`src/rtl/cpu_pkg.sv`:
```
// Shared definitions for the core front end: default widths, reset PC,
// canonical NOP encoding and the fetch sequencer states.
package cpu_pkg;

    localparam int          XLEN_DEF     = 32;
    localparam logic [31:0] RESET_PC_DEF = 32'h0000_0000;
    localparam logic [31:0] INST_NOP     = 32'h0000_0013;

    typedef enum logic [1:0] {
        BOOT  = 2'd0,
        RUN   = 2'd1,
        DRAIN = 2'd2
    } fetch_state_e;

endpackage

```
`src/rtl/fetch_fifo.sv`:
```
// Prefetch FIFO holding {pc, instruction} pairs; head is presented combinationally
// (zero when empty). Flush discards every entry, including a same-cycle push.
module fetch_fifo #(
    parameter int WIDTH = 64,
    parameter int DEPTH = 4
) (
    input  logic                       clk,
    input  logic                       rst_n,
    input  logic                       push_i,
    input  logic [WIDTH-1:0]           wdata_i,
    input  logic                       pop_i,
    input  logic                       flush_i,
    output logic [WIDTH-1:0]           rdata_o,
    output logic                       full_o,
    output logic                       empty_o,
    output logic [$clog2(DEPTH):0]     count_o
);

    localparam int AW = $clog2(DEPTH);

    logic [WIDTH-1:0] mem_q [DEPTH];
    logic [AW:0]      wr_ptr_q, wr_ptr_d;
    logic [AW:0]      rd_ptr_q, rd_ptr_d;
    logic             do_push, do_pop;

    // Pointers carry a wrap bit so full and empty are distinguishable.
    assign empty_o = (wr_ptr_q == rd_ptr_q);
    assign full_o  = (wr_ptr_q[AW] != rd_ptr_q[AW]) &&
                     (wr_ptr_q[AW-1:0] == rd_ptr_q[AW-1:0]);
    assign count_o = wr_ptr_q - rd_ptr_q;

    assign do_pop  = pop_i && !empty_o;
    assign do_push = push_i && (!full_o || do_pop);

    always_comb begin
        wr_ptr_d = wr_ptr_q + {{AW{1'b0}}, do_push};
        rd_ptr_d = rd_ptr_q + {{AW{1'b0}}, do_pop};
        if (flush_i) begin
            rd_ptr_d = wr_ptr_d;
        end
    end

    always_ff @(posedge clk or negedge rst_n) begin
        if (!rst_n) begin
            wr_ptr_q <= '0;
            rd_ptr_q <= '0;
        end else begin
            wr_ptr_q <= wr_ptr_d;
            rd_ptr_q <= rd_ptr_d;
        end
    end

    always_ff @(posedge clk) begin
        if (do_push) begin
            mem_q[wr_ptr_q[AW-1:0]] <= wdata_i;
        end
    end

    assign rdata_o = empty_o ? '0 : mem_q[rd_ptr_q[AW-1:0]];

endmodule

```
`src/rtl/fetch_unit.sv`:
```
// Instruction-fetch front end: credit-limited in-order requests to imem, prefetch
// FIFO toward decode, and redirect handling that drops stale in-flight responses.
module fetch_unit
    import cpu_pkg::*;
#(
    parameter int              XLEN       = XLEN_DEF,
    parameter logic [XLEN-1:0] RESET_PC   = XLEN'(RESET_PC_DEF),
    parameter int              FIFO_DEPTH = 4
) (
    input  logic            clk,
    input  logic            rst_n,
    input  logic            redirect_valid,
    input  logic [XLEN-1:0] redirect_pc,
    output logic            imem_req_valid,
    input  logic            imem_req_ready,
    output logic [XLEN-1:0] imem_req_addr,
    input  logic            imem_rsp_valid,
    input  logic [XLEN-1:0] imem_rsp_data,
    output logic            inst_valid,
    input  logic            inst_ready,
    output logic [XLEN-1:0] inst_data,
    output logic [XLEN-1:0] inst_pc
);

    localparam int CW  = $clog2(FIFO_DEPTH + 1);
    localparam int FCW = $clog2(FIFO_DEPTH) + 1;

    fetch_state_e    state_q, state_d;
    logic [XLEN-1:0] fetch_pc_q, fetch_pc_d;
    logic [XLEN-1:0] rsp_pc_q, rsp_pc_d;
    logic [CW-1:0]   outstanding_q, outstanding_d;
    logic [CW-1:0]   drop_cnt_q, drop_cnt_d;

    logic [FCW-1:0]  fifo_count;
    logic            fifo_full, fifo_empty;
    logic            fifo_push, fifo_pop;
    logic [CW:0]     credit_used;
    logic            req_fire;
    logic [XLEN-1:0] redirect_base;
    logic            unused_align;

    assign unused_align  = ^redirect_pc[1:0];
    assign redirect_base = {redirect_pc[XLEN-1:2], 2'b00};

    // Every outstanding request owns a FIFO slot, so the FIFO cannot overflow.
    assign credit_used    = {1'b0, outstanding_q} + (CW+1)'(fifo_count);
    assign imem_req_valid = (state_q != BOOT) && !fifo_full &&
                            (credit_used < (CW+1)'(FIFO_DEPTH));
    assign imem_req_addr  = fetch_pc_q;
    assign req_fire       = imem_req_valid && imem_req_ready;

    assign fifo_push  = imem_rsp_valid && !redirect_valid && (drop_cnt_q == '0);
    assign inst_valid = !fifo_empty;
    assign fifo_pop   = inst_valid && inst_ready;

    always_comb begin
        outstanding_d = outstanding_q + CW'(req_fire) - CW'(imem_rsp_valid);
        drop_cnt_d    = drop_cnt_q;
        fetch_pc_d    = fetch_pc_q;
        rsp_pc_d      = rsp_pc_q;
        if (redirect_valid) begin
            // Everything still in flight after this cycle, including a request
            // accepted right now, belongs to the abandoned path.
            drop_cnt_d = outstanding_d;
            fetch_pc_d = redirect_base;
            rsp_pc_d   = redirect_base;
        end else begin
            if (imem_rsp_valid && (drop_cnt_q != '0)) begin
                drop_cnt_d = drop_cnt_q - 1'b1;
            end
            if (req_fire) begin
                fetch_pc_d = fetch_pc_q + XLEN'(4);
            end
            if (fifo_push) begin
                rsp_pc_d = rsp_pc_q + XLEN'(4);
            end
        end
    end

    always_comb begin
        state_d = state_q;
        case (state_q)
            BOOT:       state_d = RUN;
            RUN, DRAIN: state_d = (drop_cnt_d != '0) ? DRAIN : RUN;
            default:    state_d = BOOT;
        endcase
    end

    always_ff @(posedge clk or negedge rst_n) begin
        if (!rst_n) begin
            state_q       <= BOOT;
            fetch_pc_q    <= RESET_PC;
            rsp_pc_q      <= RESET_PC;
            outstanding_q <= '0;
            drop_cnt_q    <= '0;
        end else begin
            state_q       <= state_d;
            fetch_pc_q    <= fetch_pc_d;
            rsp_pc_q      <= rsp_pc_d;
            outstanding_q <= outstanding_d;
            drop_cnt_q    <= drop_cnt_d;
        end
    end

    fetch_fifo #(
        .WIDTH (2 * XLEN),
        .DEPTH (FIFO_DEPTH)
    ) u_fifo (
        .clk     (clk),
        .rst_n   (rst_n),
        .push_i  (fifo_push),
        .wdata_i ({rsp_pc_q, imem_rsp_data}),
        .pop_i   (fifo_pop),
        .flush_i (redirect_valid),
        .rdata_o ({inst_pc, inst_data}),
        .full_o  (fifo_full),
        .empty_o (fifo_empty),
        .count_o (fifo_count)
    );

endmodule
```
`config.mk`:
```
export PLATFORM = asap7
export DESIGN_NAME = fetch_unit
export DESIGN_NICKNAME = d
export VERILOG_FILES = /design/src/rtl/cpu_pkg.sv /design/src/rtl/fetch_fifo.sv /design/src/rtl/fetch_unit.sv
export SDC_FILE = /design/constraint.sdc
export NUM_CORES = 1
export LEC_CHECK = 0
export BUFFER_PORTS_ARGS = -buffer_cell BUFx4_ASAP7_75t_R
export CAP_MARGIN = 5
export CORE_MARGIN = 1.2
export CORE_UTILIZATION = 50
export CORNER = TC
export DETAILED_ROUTE_END_ITERATION = 6
export PLACE_DENSITY = 0.73
export SETUP_SLACK_MARGIN = 2.0
export SLEW_MARGIN = 0
export SYNTH_ARGS = -nofsm -noshare
export SYNTH_HDL_FRONTEND = slang
export SYNTH_SLANG_ARGS = --single-unit
```
`constraint.sdc`:
```
# times in ps, capacitances in fF
create_clock -name clk -period 860 [get_ports clk]
set_input_delay 129 -clock clk [delete_from_list [all_inputs] [get_ports clk]]
set_output_delay 129 -clock clk [all_outputs]
set_load 1 [all_outputs]
```
# Yosys cells after proc, flatten, opt, wreduce, memory -nomap -nowiden
# Memory sizes are Yosys's and may differ from the RTL's.
# Cells that the tools add are included.
# op_classes
add_sub_neg	9
order_cmp	1
n_eq_ne	5
mux	12
n_reduce_logical	22
# ops
op	n
$mux 32	4
$add 32x3->32 const B	2
$mux 64	1
$logic_and 1x1->1	10
$add 3x1->3	3
$mux 3	3
$reduce_bool 2->1	3
$reduce_bool 3->1	2
$add 3x3->4	1
$lt 4x3->1 const B	1
$pmux 2 s2	1
$eq 3x3->1	1
$logic_not 1->1	3
$logic_not 3->1	1
$sub 3x1->3	1
$sub 3x1->3 const B	1
$sub 3x3->3	1
$eq 2x1->1 const B	1
$eq 2x2->1	1
$eq 2x2->1 const B	1
$logic_not 2->1	1
$mux 1	2
$mux 2	1
$reduce_or 2->1	1
2 further kinds	2
# totals
ff_bits	78
mem_bits_rw	256
inputBits	70
out_inout_bits	98
wordCells	57
memories	1
# memory_table
name	depth	word_bits	read_ports	rd_ports_with_merged_regs	write_ports	line	rtl
u_fifo.mem_q	4	64	1	0	1	fetch_fifo.sv:21	logic [WIDTH-1:0] mem_q [DEPTH];

# Logic depth before layout (Yosys ltp)
# Gate-level depths: netlist of run 1.
# logic_depth
ltp_word	12
mapped_depth	15
depth_no_buf	13

# Modules after synthesis
# A second synthesis of run 1 with hierarchy kept.
# unflattened
hier_cells	1842
hier_area_um2	242.538
# by_module_without_submodules
mod	instances	cells_each	area_per_inst_um2	seq_area_each_um2
fetch_fifo	1	1421	183.402	76.924
fetch_unit	1	421	59.136	25.777

# Worst setup path before layout of run 1
# Ideal clock, no wire load.
# synth_path
kind	register to register
startpoint	register u_fifo.rd_ptr_q[1]
endpoint	register state_q[0]
setup_time_ps	19.0
t_arrival_ps	587.5
t_required_ps	841.0
setup_slack_ps	253.5
path_stages_with_launch	16
n_path_buf	5
synth_period_minus_slack_ps	606.5
cell_sequence	DFFASRHQNx1 > BUFx2 > INVx1 > BUFx2 > FAx1 > AO221x1 > BUFx2 > OR3x1 > BUFx3 > BUFx6f > AND2x2 > FAx1 > NOR2x1 > AO31x2 > AND5x1 > OA31x2
# synth_via
elab_chain_len	12
word_cells_on_any_way	15
cone_classes	add/sub (4); order compare (1); eq/ne (1); mux (3); reduce/logical (6)
# synth_rtl
item	line	rtl
start, declared	fetch_fifo.sv:23	logic [AW:0] rd_ptr_q, rd_ptr_d;
start signal, assigned	fetch_fifo.sv:49	rd_ptr_q <= rd_ptr_d;
branches (longest 4 deep; another with $add 3x3->4)	-	
$logic_and 1x1->1 *	fetch_unit.sv:47	assign imem_req_valid = (state_q != BOOT) && !fifo_full &&
$logic_and 1x1->1 *	fetch_unit.sv:50	assign req_fire = imem_req_valid && imem_req_ready;
$add 3x1->3 *	fetch_unit.sv:57	outstanding_d = outstanding_q + CW'(req_fire) - CW'(imem_rsp_valid);
$sub 3x1->3 *	fetch_unit.sv:57	
via outstanding_d[1]	fetch_unit.sv:31	logic [CW-1:0] outstanding_q, outstanding_d;
$mux 3 *	fetch_unit.sv:61	if (redirect_valid) begin
$reduce_bool 3->1 *	fetch_unit.sv:84	RUN, DRAIN: state_d = (drop_cnt_d != '0) ? DRAIN : RUN;
$mux 2 *	fetch_unit.sv:84	
$pmux 2 s2 *	fetch_unit.sv:82	case (state_q)
via state_d[0]	fetch_unit.sv:28	fetch_state_e state_q, state_d;
end signal, assigned	fetch_unit.sv:97	state_q <= state_d;
end, declared	fetch_unit.sv:28	
# Mark *: on every way through the listed nets, which the timed path passes.
# A chain may end at the register's enable or synchronous reset.

# Final worst setup path of run 1
# layout_path
startpoint	register u_fifo.rd_ptr_q[0]
endpoint	output inst_pc[21]
# layout_via
elab_chain_len	2
word_cells_on_any_way	3
cone_classes	eq/ne (1); mux (1); memory (1)
# layout_rtl
item	line	rtl
$mem_v2 4x64 / $eq 3x3->1 (equally long branches)	-	
$mux 64 *	fetch_fifo.sv:59	assign rdata_o = empty_o ? '0 : mem_q[rd_ptr_q[AW-1:0]];
end, declared	fetch_unit.sv:22	output logic [XLEN-1:0] inst_pc
# Every way passes the cells marked *; elsewhere a longest branch is shown, timed or not.

==> reports/qor.txt, run 1 <==
Period minus WS final - 707 ps
Worst reg2reg path depth - 11
CTS tree - done
Die X - 24.3 um
CTS resizes - 0
Count of buffers from port buffering - 161
Reg-to-reg critical path endpoint - state_q[0]
Seq/Total Area, Yosys - 0.420
Crit Path Max Fanout - 184
GRT Residual Overflow - 0
# diodes - 0
# rows - 80
Final core utilization - 0.555
First DRT Iteration DRCs - 465
Leak - 221 nW
Status - finished with violations
Die area - 588 um^2
Warnings from Yosys - 1
Final worst path period share - 0.822
Vias in the first global route - 14.8k
Synth Instances - 1812
WS Path Type - flip-flop to primary output
Setup crit end kind - primary output
Std-Cell Core Area - 471 um^2
Hold endpoint - u_fifo.mem_q[0][50]
Tightest Hold Check Type - flip-flop to flip-flop
DRC - 0
Syn Area/Cell - 0.132 um^2
Detailed Route WL - 4870 um
Root Buffer - BUFx8
Worst Max-Slew Pin Slew - 432 ps
Setup bufs post-CTS - 0
Sink Count - 322
Largest net degree at the start of global routing - 185
TritonCTS buffer count - 19
Share of layout cells above drive strength 1 - 0.361
Clk Latency, worst-skew pair - 89 ps
Total GRT Usage - 0.0980
Via-to-Cell Ratio - 7.61
Worst Hold Margin - 53.2 ps
Initial core utilization - 0.507
Maximum vdd ir drop - 5.65 mV
Fin Clk Skew - 8.52 ps
Slew headroom - -0.350
Crit start category - flip-flop
Worst EP required - 731 ps
Fmax - 1410 MHz
Setup TNS - 0 ps
Fin. Hold Viols - 0
RSZ-0062 raised after global routing - no
IO Count - 168
Final HPWL DP - 3120 um
Failing checks - slew limit
Antenna Nets Post-Route - 0
Wire length per cell - 2.31 um
Layout area overhead - 9.57%
#FFs+latches synth - 322
Register clock-pin slew on the reported worst setup and hold paths - 17 ps
WHS Path Cells - 1
Power density over the cells - 8600 nW/um^2
First drt pass iteration count - 5
R2R setup slack - 179 ps
Die height - 24.3 um
Final setup violating endpoints - 0
Yosys cell types - 39
Reg2Reg Launch Point - u_fifo.wr_ptr_q[1]
GP Congestion - 0.553
CTS HTree Levels - 1
Slew Limit Fails - 108
Nets - 2009
Hold_sp - u_fifo.mem_q[0][50]
CTS Hold Bufs - 0
CTS Buffer Depth - 3
Worst Path Arrival - 578 ps
Mapped cell area - 239 um^2
Max cap viols - 0
First-pass GRT wire length - 7660 um
Routed via count - 16.1k
==> worst max-delay path by stage <==
stage,start,to,depth (start not counted)
final,u_fifo.rd_ptr_q[0],inst_pc[21],5
after global routing,u_fifo.wr_ptr_q[1],state_q[0],11
after CTS,u_fifo.wr_ptr_q[1],state_q[0],11
after detailed placement,u_fifo.wr_ptr_q[1],state_q[0],11
after global placement,u_fifo.wr_ptr_q[1],state_q[0],11
after floorplan,u_fifo.rd_ptr_q[1],state_q[0],15
==> critical path, stage by stage (launching register included) <==
cell and delay [ps]:
DFFASRHQNx1 62, BUFx3 65, BUFx10 78, OA211x2 100
OA21x2 29, BUFx4 27
==> final cells by class <==
class,count,area [um^2]
clock buffers,27,7.45
clock inverters,6,0.700
fillers,2380,209
inverters,172,7.57
multi-input cells,1167,119
flip-flops and latches,322,100
well taps,160,4.67
tie cells,78,3.41
repair buffers,177,18.2
==> sequential cells by signal, indices dropped and copies added, names as in the netlist <==
register,count
u_fifo.rd_ptr_q,3
drop_cnt_q,3
u_fifo.mem_q,248
rsp_pc_q,30
outstanding_q,3
state_q,2
imem_req_addr,30
u_fifo.wr_ptr_q,3
==> cell usage in the layout, fill, tap and decap left out, types with 3 or more instances in the layout <==
master and n:
AND4x1 18, INVx2 5, OA31x2 3, DFFHQNx1 248, OA211x2 128, BUFx4 161, BUFx8 3, BUFx3 11
OAI21x1 21, XNOR2x2 27, BUFx16f 16, TIEHIx1 74, AND3x1 10, AO221x1 7, AO21x1 164, NAND2x1 208
TIELOx1 4, OA21x2 133, INVx1 169, XOR2x2 19, OR3x1 37, OR2x2 12, OR5x1 13, AO31x2 15
BUFx10 4, BUFx6f 4, AND2x2 151, AND5x1 12, AOI211x1 4, DFFASRHQNx1 74, OR4x1 26, AO22x1 4
AOI21x1 61, NOR2x1 83
==> cell usage after synthesis (all sizes together) <==
master	instances	area [um^2]
DFFHQN	248	72.3
AO22	4	0.525
NOR2	83	7.26
OR3	37	3.24
OAI22	1	0.146
OAI21	21	2.45
AND4	18	1.84
TIELO	1	0.0437
OA21	133	13.6
TIEHI	1	0.0437
AO21	164	14.3
AND2	151	13.2
NAND2	208	18.2
OA31	3	0.656
AOI21	61	7.12
OA33	1	0.146
BUF	149	11.5
AO211	2	0.467
AND5	12	1.40
OR4	26	2.65
NAND3	2	0.321
AOI211	4	0.700
AND3	10	0.875
NOR3	2	0.321
AO221	7	1.02
XOR2	19	3.05
FA	2	0.408
OR5	13	1.52
INV	172	7.55
XNOR2	28	4.51
OA211	128	14.9
AO31	15	3.50
OR2	12	1.05
DFFASRHQN	74	28.1
==> where the power goes <==
group          switching, W  internal [W]  total, W
Sequential         0.000111      0.000722  0.000833
Combinational      0.000462      0.000612   0.00107
Clock              0.000157      0.000186  0.000343
==> metrics by stage <==
step / area, um^2 / setup slack (ps) / power (W) / cells
finish: 262 / 153 / 0.00225 / 2109
global route: 262 / 158 / 0.00233 / 2109
CTS: 262 / 183 / 0.00226 / 2109
detailed placement: 254 / 193 / 0.00193 / 2076
global placement: 254 / 201 / 0.00192 / 2076
floorplan: 242 / 254 / 0.00165 / 1888
==> layer usage <==
layer,track usage,vias up,routed length (um)
M5,0.0176,0,118
M7,0,-,0
M2,0.245,8881,2010
M6,0,0,0
M4,0.0214,95,458
M3,0.195,858,2280
M1,-,6221,-
==> cells by family after synthesis <==
family | count (synthesis) | synth area share
flops | 322 | 0.420
fa+ha+maj | 2 | 0.00171
buf+inv | 321 | 0.0796
simple gates | 574 | 0.217
xor+xnor | 47 | 0.0316
other cells | 2 | 0.000366
compound gates | 544 | 0.249
(Power assumes the default switching activity.)
==> run 2: changes to the inputs <==
PLACE_DENSITY = 0.75   (was 0.73)
clock period = 570 ps   (was 860 ps; I/O delays follow)
==> run 2 against run 1 <==
  * The flow now finishes without violations
  * Via count grew 0.54%
  * Worst hold slack worse by 32 ps
  * Power up 52%
  * Sequential share of layout area decreased by 0.17 points
  * Critical path type is now flip-flop to flip-flop
  * Clock power grew 50%
==> reports/qor.txt, run 2 (same netlist as run 1, synthesis figures left out) <==
Crit Path Max Fanout - 4 (was 184)
Slowest-stage cell, CP - DFFASRHQNx1 (was OA211x2)
CTS HTree Levels - 1 (unchanged)
Part of the power in registers - 0.367 (was 0.370)
Antenna Nets Post-Route - 0 (unchanged)
Max FFs per register - 248 (unchanged)
CP max stage delay - 65 ps (was 100 ps)
Combinational power share - 0.483 (was 0.478)
IO Count - 168 (unchanged)
Worst EP required - 640 ps (was 731 ps)
Period minus WS final - 541 ps
Setup TNS - 0 ps (unchanged)
Worst Hold Margin - 21.5 ps (was 53.2 ps)
Via-to-Cell Ratio - 7.61 (about the same)
Final Total Pwr - 0.00341 W (was 0.00225 W)
First-pass GRT wire length - 7620 um (was 7660 um)
Final setup violating endpoints - 0 (unchanged)
Psw - 0.00112 W (was 0.000730 W)
# diodes - 0 (unchanged)
M2 usage in global routing - 0.238 (was 0.245)
Setup crit end kind - flip-flop (was primary output)
Power density over the cells - 13000 nW/um^2 (was 8600 nW/um^2)
Sink Count - 322 (unchanged)
Share of layout cells above drive strength 1 - 0.365 (was 0.361)
Leak - 223 nW (was 221 nW)
Count of buffers from port buffering - 161 (unchanged)
Slew Limit Fails - 0 (was 108)
Crit start category - flip-flop (unchanged)
Worst Path Arrival - 611 ps (was 578 ps)
Total GRT Usage - 0.0977 (was 0.0980)
GP Congestion - 0.555 (was 0.553)
DRC - 0 (unchanged)
Wire length per cell - 2.31 um (about the same)
Fin area - 263 um^2 (was 262 um^2)
M3 Use GR - 0.198 (was 0.195)
Critical path cell sequence - INVx1 -> AND2x2 -> FAx1 -> INVx1 -> AO211x2 -> AND3x1 -> XNOR2x2 -> OR2x2 -> FAx1 -> NOR2x1 -> AO31x2 -> AND5x1 -> OA31x2 (was BUFx3 -> BUFx10 -> OA211x2 -> OA21x2 -> BUFx4)
Switching Share - 0.327 (was 0.324)
Layout filler cell count - 2347 (was 2380)
Detailed Route WL - 4910 um (was 4870 um)
WS Path Type - flip-flop to flip-flop (was flip-flop to primary output)
Cell-internal power - 0.00230 W (was 0.00152 W)
RSZ-0062 raised after global routing - no (unchanged)
Worst Max-Slew Pin Slew - 237 ps (was 432 ps)
Register clock-pin slew on the reported worst setup and hold paths - 18 ps (was 17 ps)
Post-placement cell area - 254 um^2 (about the same)
M4 Use GR - 0.0239 (was 0.0214)
Std-Cell Core Area - 471 um^2 (unchanged)
GRT Residual Overflow - 0 (unchanged)
TritonCTS buffer count - 19 (unchanged)
Final core utilization - 0.558 (was 0.555)
Die height - 24.3 um (unchanged)
Worst reg2reg path depth - 13 (was 11)
Status - finished, final reports clean (was finished with violations)
Routed via count - 16.1k (about the same)
Clk Latency, worst-skew pair - 89 ps (about the same)
Nets - 2021 (was 2009)
Tightest Hold Check Type - input pin to asynchronous set/reset pin (was flip-flop to flip-flop)
CTS tree - done (unchanged)
First drt pass iteration count - 4 (was 5)
Fin Clk Skew - 9.70 ps (was 8.52 ps)
Initial core utilization - 0.507 (unchanged)
Fin. Hold Viols - 0 (unchanged)
Die area - 588 um^2 (unchanged)
Clock power frac - 0.151 (was 0.152)
First DRT Iteration DRCs - 404 (was 465)
Final worst path period share - 0.948
Vias in the first global route - 14.8k (about the same)
Busiest grt layer - M2 (unchanged)
Max cap viols - 0 (unchanged)
Fmax - 1850 MHz
Final HPWL DP - 3180 um (was 3120 um)
Largest net degree at the start of global routing - 135 (was 185)
# rows - 80 (unchanged)
Slew headroom - 0.259 (was -0.350)
Commonest cells after routing, fill and taps aside - 248 x DFFHQNx1, 208 x NAND2x1, 169 x INVx1, 164 x AO21x1, 161 x BUFx4 (unchanged)
Root Buffer - BUFx8 (unchanged)
Die X - 24.3 um (unchanged)
Maximum vdd ir drop - 9.53 mV (was 5.65 mV)
CTS Buffer Depth - 3 (unchanged)
Layout area overhead - 10.1% (was 9.57%)
Most common cell after layout, fill and taps aside - DFFHQNx1 (unchanged)
## run 2: critical path, delay by kind of cell (launching register included)
family          cells  cell delay, ps
simple gates        5             151
fa+ha+maj           2             116
compound gates      3              98
flops               1              65
buf+inv             2              51
xor+xnor            1              39
## run 2: layer usage
metal,part of all wire,vias up,routed length (um)
M1,-,6246,-
M2,0.40,8976,1970
M3,0.48,822,2370
M4,0.091,98,444
M5,0.024,0,118
M6,0,0,0
M7,0,-,0
## run 2: layout make-up
cell class	instances	area (um^2)	share of cell area
Clock buffer	28	7.39	0.0281
Clock inverter	5	0.627	0.00238
Inverter	172	7.60	0.0289
Multi-Input combinational cell	1167	119	0.454
Sequential cell	322	100	0.382
Tap cell	160	4.67	0.0177
Tie cell	78	3.41	0.0130
Timing Repair Buffer	189	19.5	0.0740
## run 2: per-stage QoR
step                setup slack (ps)  instances
CTS                             18.5       2117
finish                          29.4       2121
floorplan                       5.91       1888
global route                    7.27       2121
detailed placement              27.5       2084
global placement                34.3       2084
## run 2: final timing paths
| kind | start | to | slack [ps] |
|---|---|---|---|
| setup / recovery | u_fifo.rd_ptr_q[0] | state_q[0] | 29 |
| hold / removal | rst_n | drop_cnt_q[0] | 22 |
| setup reg to reg | u_fifo.rd_ptr_q[0] | state_q[0] | 29 |
| hold reg to reg | u_fifo.mem_q[0][47] | u_fifo.mem_q[0][47] | 53 |
| max in group asynchronous | rst_n | rsp_pc_q[18] | 481 |
| min in group clk | redirect_pc[26] | rsp_pc_q[26] | 24 |
## run 2: repair_timing
item,CTS,global route
endpoints found under the hold margin,0,0
hold buffers,0,0
resized for setup,2,1
setup endpoints to repair,17,32
setup buffers,0,4
## run 2: power by group through the flow
stage	logic, W	clock network (W)	registers (W)
after detailed placement	0.00164	0	0.00128
after CTS	0.00165	0.000519	0.00126
final	0.00165	0.000514	0.00125
after floorplan	0.00123	0	0.00125
after global routing	0.00173	0.000537	0.00127
after global placement	0.00162	0	0.00128
==> run 3: changes to the inputs <==
CORE_UTILIZATION = 30   (was 50)
PLACE_DENSITY = 0.52   (was 0.75)
==> run 3 against run 2 <==
  * Cell area grew 1.4%
  * Clock skew grew 1.2 ps
  * Combinational power about the same
  * Non-clock buffer count shrank 2
  * Sequential power hardly changed
  * Setup slack got worse by 19 ps
  * Final cell count rose by 4.7%
  * Clock power increased by 7.0%
  * Critical path depth down 7
  * Critical path type is now flip-flop to primary output
==> reports/qor.txt, run 3 (same netlist as run 1, synthesis figures left out) <==
Critical path cell sequence - BUFx4 -> BUFx6f -> NAND2x1 -> OA211x2 -> OA21x2 -> BUFx4 (was INVx1 -> AND2x2 -> FAx1 -> INVx1 -> AO211x2 -> AND3x1 -> XNOR2x2 -> OR2x2 -> FAx1 -> NOR2x1 -> AO31x2 -> AND5x1 -> OA31x2)
Die height - 30.6 um (was 24.3 um)
Fin area - 267 um^2 (was 263 um^2)
Final setup margin - 10.7 ps (was 29.4 ps)
Final setup violating endpoints - 0 (unchanged)
Routed via count - 16.2k (was 16.1k)
Setup WS pre-CTS - -9.46 ps (was 27.5 ps)
Fmax - 1790 MHz (was 1850 MHz)
Clock power frac - 0.159 (was 0.151)
# rows - 103 (was 80)
Commonest cells after routing, fill and taps aside - 248 x DFFHQNx1, 207 x NAND2x1, 169 x INVx1, 164 x AO21x1, 163 x BUFx4 (was 248 x DFFHQNx1, 208 x NAND2x1, 169 x INVx1, 164 x AO21x1, 161 x BUFx4)
Max cap viols - 0 (unchanged)
Die X - 30.6 um (was 24.3 um)
Slowest-stage cell, CP - BUFx6f (was DFFASRHQNx1)
Vias in the first global route - 15.0k (was 14.8k)
WS Path Type - flip-flop to primary output (was flip-flop to flip-flop)
Initial core utilization - 0.305 (was 0.507)
Maximum vdd ir drop - 4.66 mV (was 9.53 mV)
Die area - 937 um^2 (was 588 um^2)
Slew headroom - 0.238 (was 0.259)
Sink Count - 322 (unchanged)
# diodes - 0 (unchanged)
Switching Share - 0.331 (was 0.327)
Antenna Nets Post-Route - 0 (unchanged)
First DRT Iteration DRCs - 357 (was 404)
DRC - 0 (unchanged)
Via-to-Cell Ratio - 7.31 (was 7.61)
Total GRT Usage - 0.0699 (was 0.0977)
M2 WL - 2450 um (was 1970 um)
Wire length per cell - 2.51 um (was 2.31 um)
Slew Limit Fails - 0 (unchanged)
CTS Hold Bufs - 0 (unchanged)
GP Congestion - 0.535 (was 0.555)
Count of buffers from port buffering - 161 (unchanged)
Final HPWL DP - 3530 um (was 3180 um)
Combinational power share - 0.479 (was 0.483)
Detailed Route WL - 5580 um (was 4910 um)
Leak - 225 nW (was 223 nW)
Worst EP required - 485 ps (was 640 ps)
GRT Residual Overflow - 0 (unchanged)
Post-placement cell area - 257 um^2 (was 254 um^2)
Worst Path Arrival - 474 ps (was 611 ps)
CP bufs+invs - 3 (was 2)
Share of layout cells above drive strength 1 - 0.366 (was 0.365)
Power density over the cells - 13000 nW/um^2 (about the same)
Family with the most delay on the worst path - buffers and inverters (was simple AND/OR/NAND/NOR gates)
Layout area overhead - 11.6% (was 10.1%)
DR WL M3 - 2600 um (was 2370 um)
Std-Cell Core Area - 782 um^2 (was 471 um^2)
First drt pass iteration count - 4 (unchanged)
Most common cell after layout, fill and taps aside - DFFHQNx1 (unchanged)
Root Buffer - BUFx8 (unchanged)
DR WL M4 - 421 um (was 444 um)
CTS tree - done (unchanged)
First-pass GRT wire length - 8390 um (was 7620 um)
Clk Latency, worst-skew pair - 94 ps (was 89 ps)
Fin Clk Skew - 10.9 ps (was 9.70 ps)
Tightest Hold Check Type - input pin to asynchronous set/reset pin (unchanged)
Max FFs per register - 248 (unchanged)
Largest net degree at the start of global routing - 119 (was 135)
Part of the power in registers - 0.362 (was 0.367)
Worst Max-Slew Pin Slew - 244 ps (was 237 ps)
Register clock-pin slew on the reported worst setup and hold paths - 16 ps (was 18 ps)
Crit start category - flip-flop (unchanged)
Most used cell, CP - BUFx4
Cell-internal power - 0.00232 W (was 0.00230 W)
TritonCTS buffer count - 21 (was 19)
Period minus WS final - 559 ps (was 541 ps)
RSZ-0062 raised after global routing - no (unchanged)
Status - finished, final reports clean (unchanged)
IO Count - 168 (unchanged)
Psw - 0.00114 W (was 0.00112 W)
CTS HTree Levels - 1 (unchanged)
Fin. Hold Viols - 0 (unchanged)
Nets - 2021 (unchanged)
Setup crit end kind - primary output (was flip-flop)
CP max stage delay - 81 ps (was 65 ps)
CTS Buffer Depth - 3 (unchanged)
Crit Path Max Fanout - 71 (was 4)
Final worst path period share - 0.981 (was 0.948)
[run 3: changes by cell type in the layout (fill, tap and decap cells not counted), moves of 2 or more]
cell	delta
INVx6	+3
INVx3	-2
BUFx6f	+3
BUFx3	-7
BUFx16f	+2
BUFx4	+2
[run 3: what timing repair did]
action | CTS | global route
setup buffers | 2 | 0
gates resized for setup | 5 | 4
pin swaps | 1 | 0
setup endpoints to repair | 39 | 43
[run 3: metal layers]
metal,vias to the layer above,GRT usage,share of wire
M2,9189,0.174,0.44
M5,2,0.00948,0.019
M6,0,0,0
M3,705,0.138,0.47
M4,99,0.0183,0.075
M7,-,0,0
M1,6247,-,-
[run 3: stage by stage]
stage	cells	power (W)	util	TNS [ps]	hold slack, ps
3_5_place_dp	2182	0.00295	0.329	-9.46	53.8
4_1_cts	2221	0.00350	0.341	0	10.0
2_1_floorplan	1888	0.00249	-	0	52.1
5_1_grt	2221	0.00360	0.341	0	10.4
3_3_place_gp	2182	0.00293	0.329	-0.720	53.2
6_report	2221	0.00346	0.341	0	8.41
[run 3: area by class of cell]
class	count	area, um^2
Multi-Input combinational cell	1167	119
Clock inverter	7	0.977
Inverter	172	7.60
Tap cell	258	7.52
Timing Repair Buffer	187	19.4
Fill cell	3658	516
Tie cell	78	3.41
Sequential cell	322	100
Clock buffer	30	7.81
[run 3: power by group through the flow]
stage / logic [W] / registers (W) / clock network [W]
final: 0.00166 / 0.00125 / 0.000550
after global placement: 0.00166 / 0.00127 / 0
after detailed placement: 0.00167 / 0.00128 / 0
after CTS: 0.00168 / 0.00126 / 0.000561
after global routing: 0.00176 / 0.00127 / 0.000579
after floorplan: 0.00123 / 0.00125 / 0
[run 3: path summary, 6_finish.rpt]
path | start | end | slack [ps] | cells after the start
max in group asynchronous | rst_n | rsp_pc_q[15] | 482 | 1
worst max-delay path | u_fifo.rd_ptr_q[0] | inst_data[16] | 11 | 6
min in group clk | redirect_pc[12] | imem_req_addr[12] | 17 | 3
worst max register to register | u_fifo.rd_ptr_q[0] | state_q[0] | 26 | 14
worst min-delay path | rst_n | imem_req_addr[23] | 8 | 1
worst min register to register | u_fifo.mem_q[0][59] | u_fifo.mem_q[0][59] | 53 | 1
